`src/rtl/twos_pkg.sv`:
```
// twos_pkg: shared types and helpers for the serial negation block.
// Holds the controller state encoding and the bit-counter sizing rule.
package twos_pkg;

  typedef enum logic [1:0] {
    IDLE  = 2'd0,
    SHIFT = 2'd1,
    HOLD  = 2'd2
  } state_t;

  // Bits needed to count 0..width-1; never below one bit.
  function automatic int cnt_w(input int width);
    int w;
    w = $clog2(width);
    return (w < 1) ? 1 : w;
  endfunction

  // Most negative value of a width-bit two's-complement word.
  function automatic logic [31:0] min_neg(input int width);
    logic [31:0] v;
    v = '0;
    v[width-1] = 1'b1;
    return v;
  endfunction

endpackage

```
`src/rtl/twos_serial_core.sv`:
```
// twos_serial_core: one-bit-per-cycle negation step.
// Passes bits through until the first 1, then inverts the rest.
module twos_serial_core (
  input  logic t_clk,
  input  logic r,
  input  logic clr,
  input  logic en,
  input  logic bit_in,
  output logic bit_out
);

  logic seen_one_q;

  // Track whether a 1 has been processed in the current word.
  always_ff @(posedge t_clk or posedge r) begin
    if (r) begin
      seen_one_q <= 1'b0;
    end else if (clr) begin
      seen_one_q <= 1'b0;
    end else if (en) begin
      seen_one_q <= seen_one_q | bit_in;
    end
  end

  // Copy until the first one, invert afterwards.
  assign bit_out = bit_in ^ seen_one_q;

endmodule

```
`src/rtl/twos_comp_seq.sv`:
```
// twos_comp_seq: bit-serial two's-complement negator with handshakes.
// Controller sequences the serial core, counts bits, assembles dout.
module twos_comp_seq
  import twos_pkg::*;
#(
  parameter int WIDTH = 8
) (
  input  logic             t_clk,
  input  logic             r,
  input  logic             in_valid,
  output logic             in_ready,
  input  logic [WIDTH-1:0] din,
  output logic             out_valid,
  input  logic             out_ready,
  output logic [WIDTH-1:0] dout,
  output logic             ovf,
  output logic             busy
);

  localparam int CW = cnt_w(WIDTH);
  localparam logic [CW-1:0] LAST = CW'(WIDTH - 1);
  localparam logic [WIDTH-1:0] MIN_NEG = WIDTH'(min_neg(WIDTH));

  state_t state_q;
  state_t state_d;

  logic [CW-1:0]    cnt_q;
  logic [WIDTH-1:0] sreg_q;
  logic [WIDTH-1:0] acc_q;
  logic [WIDTH-1:0] dout_q;
  logic             ovf_cap_q;
  logic             ovf_q;

  logic accept;
  logic step;
  logic last;
  logic done_hs;
  logic res_bit;

  assign accept  = (state_q == IDLE) && in_valid;
  assign step    = (state_q == SHIFT);
  assign last    = step && (cnt_q == LAST);
  assign done_hs = (state_q == HOLD) && out_ready;

  twos_serial_core u_core (
    .t_clk   (t_clk),
    .r       (r),
    .clr     (accept),
    .en      (step),
    .bit_in  (sreg_q[0]),
    .bit_out (res_bit)
  );

  // State register.
  always_ff @(posedge t_clk or posedge r) begin
    if (r) begin
      state_q <= IDLE;
    end else begin
      state_q <= state_d;
    end
  end

  // Next-state: accept, shift WIDTH bits, hold until consumed.
  always_comb begin
    state_d = state_q;
    unique case (1'b1)
      (state_q == IDLE):  if (in_valid) state_d = SHIFT;
      (state_q == SHIFT): if (last)     state_d = HOLD;
      (state_q == HOLD):  if (done_hs)  state_d = IDLE;
      default:                          state_d = IDLE;
    endcase
  end

  // Handshake and status outputs decoded from state.
  always_comb begin
    in_ready  = 1'b0;
    out_valid = 1'b0;
    busy      = 1'b0;
    unique case (1'b1)
      (state_q == IDLE):  in_ready  = 1'b1;
      (state_q == SHIFT): busy      = 1'b1;
      (state_q == HOLD): begin
        busy      = 1'b1;
        out_valid = 1'b1;
      end
      default:            in_ready  = 1'b0;
    endcase
  end

  // Bit counter: cleared on accept, advances once per shifted bit.
  always_ff @(posedge t_clk or posedge r) begin
    if (r) begin
      cnt_q <= '0;
    end else if (accept || last) begin
      cnt_q <= '0;
    end else if (step) begin
      cnt_q <= cnt_q + CW'(1);
    end
  end

  // Operand shift register feeds the core LSB first.
  always_ff @(posedge t_clk or posedge r) begin
    if (r) begin
      sreg_q <= '0;
    end else if (accept) begin
      sreg_q <= din;
    end else if (step) begin
      sreg_q <= {1'b0, sreg_q[WIDTH-1:1]};
    end
  end

  // Result bits enter at the MSB and walk down to their place.
  always_ff @(posedge t_clk or posedge r) begin
    if (r) begin
      acc_q <= '0;
    end else if (accept) begin
      acc_q <= '0;
    end else if (step) begin
      acc_q <= {res_bit, acc_q[WIDTH-1:1]};
    end
  end

  // Overflow flag sampled from the operand as it is captured.
  always_ff @(posedge t_clk or posedge r) begin
    if (r) begin
      ovf_cap_q <= 1'b0;
    end else if (accept) begin
      ovf_cap_q <= (din == MIN_NEG);
    end
  end

  // Published result updates only when the last bit lands.
  always_ff @(posedge t_clk or posedge r) begin
    if (r) begin
      dout_q <= '0;
      ovf_q  <= 1'b0;
    end else if (last) begin
      dout_q <= {res_bit, acc_q[WIDTH-1:1]};
      ovf_q  <= ovf_cap_q;
    end
  end

  assign dout = dout_q;
  assign ovf  = ovf_q;

endmodule

```
`config.mk`:
```
export PLATFORM = asap7
export DESIGN_NAME = twos_comp_seq
export DESIGN_NICKNAME = d
export VERILOG_FILES = /design/src/rtl/twos_pkg.sv /design/src/rtl/twos_serial_core.sv /design/src/rtl/twos_comp_seq.sv
export SDC_FILE = /design/constraint.sdc
export NUM_CORES = 1
export LEC_CHECK = 0
export ABC_CLOCK_PERIOD_IN_PS = 190
export BUFFER_PORTS_ARGS = -buffer_cell BUFx3_ASAP7_75t_R
export CELL_PAD_IN_SITES_DETAIL_PLACEMENT = 2
export CELL_PAD_IN_SITES_GLOBAL_PLACEMENT = 2
export CORE_AREA = 1 1 8.9 9.1
export CORNER = TC
export CTS_BUF_LIST = BUFx4_ASAP7_75t_R
export DETAILED_ROUTE_END_ITERATION = 6
export DIE_AREA = 0 0 9.9 10.1
export GPL_ROUTABILITY_DRIVEN = 0
export PLACE_DENSITY = 0.81
export SYNTH_ARGS = -nofsm -noshare
export SYNTH_HDL_FRONTEND = slang
export SYNTH_HIERARCHICAL = 1
export SYNTH_MINIMUM_KEEP_SIZE = 0
export SYNTH_SLANG_ARGS = --single-unit
```
`constraint.sdc`:
```
# times in ps, capacitances in fF
create_clock -name t_clk -period 190 [get_ports t_clk]
set_input_delay 47.5 -clock t_clk [delete_from_list [all_inputs] [get_ports t_clk]]
set_output_delay 47.5 -clock t_clk [all_outputs]
set_load 1 [all_outputs]
```
==> results of run 1 <==
[per-layer routing]
| layer | global-route usage (%) | wire length, um |
|---|---|---|
| M7 | 0 | 0 |
| M4 | 2.15 | 33 |
| M3 | 16.8 | 343 |
| M5 | 2.11 | 17 |
| M6 | 0 | 0 |
| M2 | 13.7 | 219 |
[power by group]
part | switching [uW] | internal, uW | leakage, uW | total [uW]
clock network | 65.2 | 67.2 | 0.000887 | 132
registers | 62.6 | 313 | 0.00525 | 376
logic | 309 | 370 | 0.0183 | 679
total | 437 | 750 | 0.0245 | 1190
[area by class of cell]
class | count | area, sq um | share of cell area, %
Sequential cell | 31 | 11.8 | 36.2
Multi-Input combinational cell | 72 | 8.54 | 26.3
Timing Repair Buffer | 72 | 6.90 | 21.2
Tap cell | 58 | 1.69 | 5.21
Inverter | 28 | 1.39 | 4.27
Tie cell | 31 | 1.36 | 4.18
Clock buffer | 7 | 0.714 | 2.20
Timing Repair inverter | 1 | 0.0729 | 0.225
Clock inverter | 1 | 0.0583 | 0.180
[sequential cells by signal, summed over array words and instances, names as in the netlist]
signal and flops:
u_core/seen_one_q 1, ovf_cap_q 1, ovf 1, acc_q 7
sreg_q 8, dout 8, state_q 2, cnt_q 3
[final timing paths]
kind                                      to        from  slack [ps]
setup / recovery                        busy  state_q[1]         -69
hold / removal             u_core/seen_one_q           r           4
setup reg to reg                     dout[6]  state_q[1]         -40
hold reg to reg                    ovf_cap_q   ovf_cap_q          59
max in group asynchronous           cnt_q[2]           r         120
min in group t_clk                 sreg_q[7]      din[7]          13
[placed cells by master, fill, tap and decap left out, drive strengths merged]
cell type	n
BUF	79
DFFASRHQN	31
TIEHI	31
INV	30
AO21	16
AOI21	10
AND4	9
OAI22	7
AO32	7
NAND2	4
OAI21	3
OR5	2
AND3	2
NOR3	1
AND2	1
NAND3	1
OA21	1
NOR2	1
OA31	1
AOI211	1
OR2	1
OR4	1
OA211	1
AO31	1
XNOR2	1
[through the flow]
step / util, % / power (uW) / area, sq um / setup TNS (ps) / worst slack [ps]
after detailed placement: 47.1 / 918 / 28.9 / -645 / -30.5
after global routing: 53.0 / 1230 / 32.5 / -1412 / -72.2
after global placement: 47.1 / 901 / 28.9 / -482 / -25.0
after floorplan: - / 742 / 23.8 / -186 / -7.94
final: 53.0 / 1190 / 32.5 / -1207 / -68.6
after CTS: 51.2 / 1120 / 31.4 / -742 / -61.5
[critical path, stage by stage (launching register included)]
cell and delay (ps):
DFFASRHQNx1 76, INVx2 19, BUFx6f 20, NAND2x2 10, NAND2x1 13, BUFx3 19
[cell families (layout without fill, tap and decap cells)]
family,Yosys count,after routing
compound gates,48,48
flops,31,31
xor+xnor,1,1
other cells,2,31
buf+inv,36,109
simple gates,23,23
[timing repair]
action	4_1_cts	5_1_grt
hold buffers	2	0
pin swaps	9	11
gates resized for setup	9	7
hold endpoints to repair	2	0
gates cloned	0	3
setup endpoints to repair	42	43
setup buffers	15	10
==> impl_metrics.csv, run 1 <==
group,metric,value,unit
clock_network,cts-htree-levels,2,
synthesis,synth_seq_area_share,52.4,%
synthesis,synth.top_cells.by_area,"DFFASRHQNx1 (52%), AOI21x1 (5.2%), INVx1 (4.7%), OAI22x1 (4.5%), AND4x1 (4.1%)",
sta,hold_viol_final,0,
global_route,grt_start_max_net_pins,31,
sta,fin_hold_ws,4.13,ps
floorplanning,fp-row-count,29,
sta,finalCritPeriodShare,136,%
sta,max_freq,3870,MHz
power,p_per_area,36600,nW/um^2
floorplanning,fp.coreArea,61.3,sq um
route,vias,1782,
clock_network,clock-sinks,31,
sta,clock_skew,3.36,ps
route,wl_per_cell,2.04,um
run,drv_cap,0,
setup_path,cp.required,143,ps
synthesis,synth_comb_area_leader,"compound AO/OA/AOI/OAI gates",
outcome,violations,"setup timing",
synthesis,yosys.area_share.adder,0,%
setup_path,cp-end-kind,"output port",
sta,setup_viol,43,
route,wirelength,614,um
finish,fin_cells,301,
synthesis,synth_top_area_share,52.4,%
placed_design,io_buffers,23,
global_route,grt_pass1_wl,893,um
finish,drive_above_1_share,41.6,%
synthesis,ys.flop_type,"DFFASRHQNx1",
clock_network,path_clk_slew,20,ps
synthesis,ys_ff_latch,31,
synthesis,yosysMostFrequentCell,"DFFASRHQNx1",
clock_network,worstSkewPairLatency,55,ps
placed_design,dpl.cell_count,265,
outcome,outcome,"finished, violations left",
synthesis,synth_compound_area_share,25.4,%
synthesis,synth_xor_area_share,0.780,%
setup_path,r2r_cells,5,
setup_path,critPathLaunchType,"flop",
sta,slew_headroom,71.9,%
synthesis,ys_warn_count,33,
clock_network,cts_root_buf,"BUFx4",
finish,final_nets,254,
global_route,overflow,0,
power,vdd_drop_max,5.80,mV
synthesis,async_reset_ff_share,100,%
finish,num-fill-cells,406,
synthesis,syn_avg_cell_area,0.159,sq um
route,ant_nets,0,
placed_design,place_hpwl,373,um
route,viasPerCell,5.92,
setup_path,worstSetupPathType,"flop to output port",
finish,diodes,0,
floorplanning,die_h,10.1,um
synthesis,syn-cell-area,22.4,sq um
global_route,grt_pass1_vias,1744,
clock_network,tritoncts,"done",
synthesis,synth_top_cell_by_area,"DFFASRHQNx1",
clock_network,cts_buffers,5,
floorplanning,dieArea,100,sq um
floorplanning,start_util,36.6,%
synthesis,synth-simple-area-share,11.4,%
route,first_pass_iters,3,
sta,period_minus_slack,259,ps
floorplanning,io_pins,24,
worst_hold_path,worstHoldPathType,"primary input to async pin",
route,remaining_drc_errors,0,
power,leakage,0.0245,uW
clock_network,cts_buffer_depth,2,
setup_path,crit_arrival,211,ps
sta,slew_viol_final,0,
sta,setup_slack,-68.6,ps
global_route,track_usage,7.21,%
synthesis,synth_common_cells,"DFFASRHQNx1 (31), INVx1 (24), AOI21x1 (10), AND4x1 (9), AO21x1 (9)",
sta,tightest_slew,89.8,ps
route,drt_iter0_markers,36,
synthesis,syn_inst,141,
finish,syn_to_final_growth,44.7,%
synthesis,synth_cell_types,32,
floorplanning,die_w,9.90,um
sta,rsz0062_at_grt,"yes",
setup_path,crit_path_max_fanout,3,
Note: power is estimated with default switching activity, not from simulation.
==> run 2, diff against run 1 <==
--- a/config.mk
+++ b/config.mk
@@ -5,7 +5,7 @@
 export SDC_FILE = /design/constraint.sdc
 export NUM_CORES = 1
 export LEC_CHECK = 0
-export ABC_CLOCK_PERIOD_IN_PS = 190
+export ABC_CLOCK_PERIOD_IN_PS = 223
 export BUFFER_PORTS_ARGS = -buffer_cell BUFx3_ASAP7_75t_R
 export CELL_PAD_IN_SITES_DETAIL_PLACEMENT = 2
 export CELL_PAD_IN_SITES_GLOBAL_PLACEMENT = 2
==> constraint.sdc (replaced) <==
# times in ps, capacitances in fF
create_clock -name t_clk -period 223 [get_ports t_clk]
set_input_delay 55.75 -clock t_clk [delete_from_list [all_inputs] [get_ports t_clk]]
set_output_delay 55.75 -clock t_clk [all_outputs]
set_load 1 [all_outputs]
==> impl_metrics.csv, run 2 (synthesized netlist as in run 1, its figures left out) <==
group,metric,value,unit
global_route,overflow,0,
worst_hold_path,worstHoldPathType,"primary input to flop",
sta,rsz0062_at_grt,"yes",
finish,design_area,30.5,sq um
floorplanning,die_w,9.90,um
power,p_total,900,uW
route,wirelength,510,um
sta,setup_slack,-39.5,ps
floorplanning,fp.coreArea,61.3,sq um
sta,tns,-442,ps
finish,layout_commonest_cell,"BUFx3",
global_route,grt_pass1_wl,823,um
finish,drive_above_1_share,35.7,%
route,ant_nets,0,
setup_path,crit_path_max_fanout,3,
clock_network,cts_buffers,5,
power,leakage,0.0222,uW
floorplanning,start_util,36.6,%
sta,hold_viol_final,0,
sta,clock_skew,2.87,ps
route,viasPerCell,5.84,
sta,max_freq,3810,MHz
clock_network,cts_buffer_depth,2,
run,drv_cap,0,
finish,num-fill-cells,400,
route,wl_per_cell,1.83,um
worst_hold_path,hold-path-cell-count,2,
power,clkPwrFrac,11.8,%
sta,setup_viol,33,
power,p_comb_share,52.1,%
route,remaining_drc_errors,0,
clock_network,path_clk_slew,20,ps
floorplanning,fp-row-count,29,
power,vdd_drop_max,4.93,mV
clock_network,clock-sinks,31,
clock_network,cts_root_buf,"BUFx4",
route,drt_iter0_markers,14,
power,p_per_area,29500,nW/um^2
setup_path,worstSetupPathType,"flop to output port",
floorplanning,io_pins,24,
sta,slew_headroom,70.9,%
finish,syn_to_final_growth,35.8,%
finish,final_nets,232,
power,p_seq_share,36.1,%
power,swShare,38.5,%
setup_path,cp-end-kind,"output port",
clock_network,tritoncts,"done",
outcome,violations,"setup timing",
global_route,grt_pass1_vias,1667,
setup_path,r2r_cells,6,
sta,slew_viol_final,0,
route,vias,1629,
clock_network,cts-htree-levels,2,
placed_design,io_buffers,23,
finish,diodes,0,
outcome,outcome,"finished, violations left",
setup_path,critPathLaunchType,"flop",
placed_design,dpl.cell_count,253,
global_route,track_usage,6.55,%
finish,layout_common_cells,"BUFx3 (39), DFFASRHQNx1 (31), TIEHIx1 (31), INVx1 (24), AOI21x1 (10)",
placed_design,placed_cell_area,27.7,sq um
sta,finalCritPeriodShare,118,%
clock_network,worstSkewPairLatency,55,ps
floorplanning,dieArea,100,sq um
power,power.internal,554,uW
placed_design,place_hpwl,343,um
finish,fin_cells,279,
route,first_pass_iters,3,
sta,tightest_slew,93.0,ps
finish,fin_util,49.7,%
power,p_sw,346,uW
global_route,grt_start_max_net_pins,31,
setup_path,crit_arrival,207,ps
setup_path,cp.required,167,ps
sta,period_minus_slack,262,ps
floorplanning,die_h,10.1,um
## run 2: per-layer routing
layer,up-vias,routed length [um],GRT usage [%]
M1,612,-,-
M2,934,199,13.8
M3,64,271,13.9
M4,19,27,2.15
M5,0,12,1.98
M6,0,0,0
M7,-,0,0
## run 2: layout make-up
type                    instances  area (sq um)  area share, %
flip-flops and latches         31          11.8           38.6
well taps                      58          1.69           5.55
inverters                      28          1.37           4.50
clock inverters                 3         0.204          0.670
repair inverters                1        0.0729          0.239
tie cells                      31          1.36           4.45
clock buffers                   5         0.510           1.67
multi-input cells              72          8.49           27.8
repair buffers                 50          5.03           16.5
## run 2: worst paths after layout
kind                             from           endpoint  slack [ps]
hold reg to reg             ovf_cap_q          ovf_cap_q          56
setup reg to reg           state_q[0]            dout[1]         -16
min in group asynchronous           r  u_core/seen_one_q          11
setup / recovery           state_q[1]               busy         -39
max in group asynchronous           r                ovf         146
hold / removal              out_ready         state_q[1]           7
## run 2: through the flow
step	hold WS [ps]	setup WS, ps
2_1_floorplan	38.1	20.8
5_1_grt	5.49	-47.3
3_3_place_gp	55.2	-2.97
4_1_cts	5.72	-41.0
3_5_place_dp	55.5	-11.1
6_report	7.34	-39.5
## run 2: worst max-delay path, cell delays in order, from the launching register on
cell and delay (ps):
DFFASRHQNx1 74, INVx2 17, BUFx6f 20, NAND2x2 10, NAND2x1 12, BUFx3 18
## run 2: timing repair
action / in CTS / in global routing
endpoints found under the hold margin: 1 / 0
setup buffers: 10 / 5
gates resized for setup: 10 / 3
setup endpoints to repair: 17 / 30
hold buffers: 1 / 0
gates cloned: 1 / 1
pin swaps: 3 / 8
## run 2: power groups by stage
stage	combinational, uW	clock [uW]	sequential (uW)
after detailed placement	403	0	338
final	469	106	325
after global placement	395	0	333
after CTS	453	108	326
after global routing	494	113	331
after floorplan	308	0	323
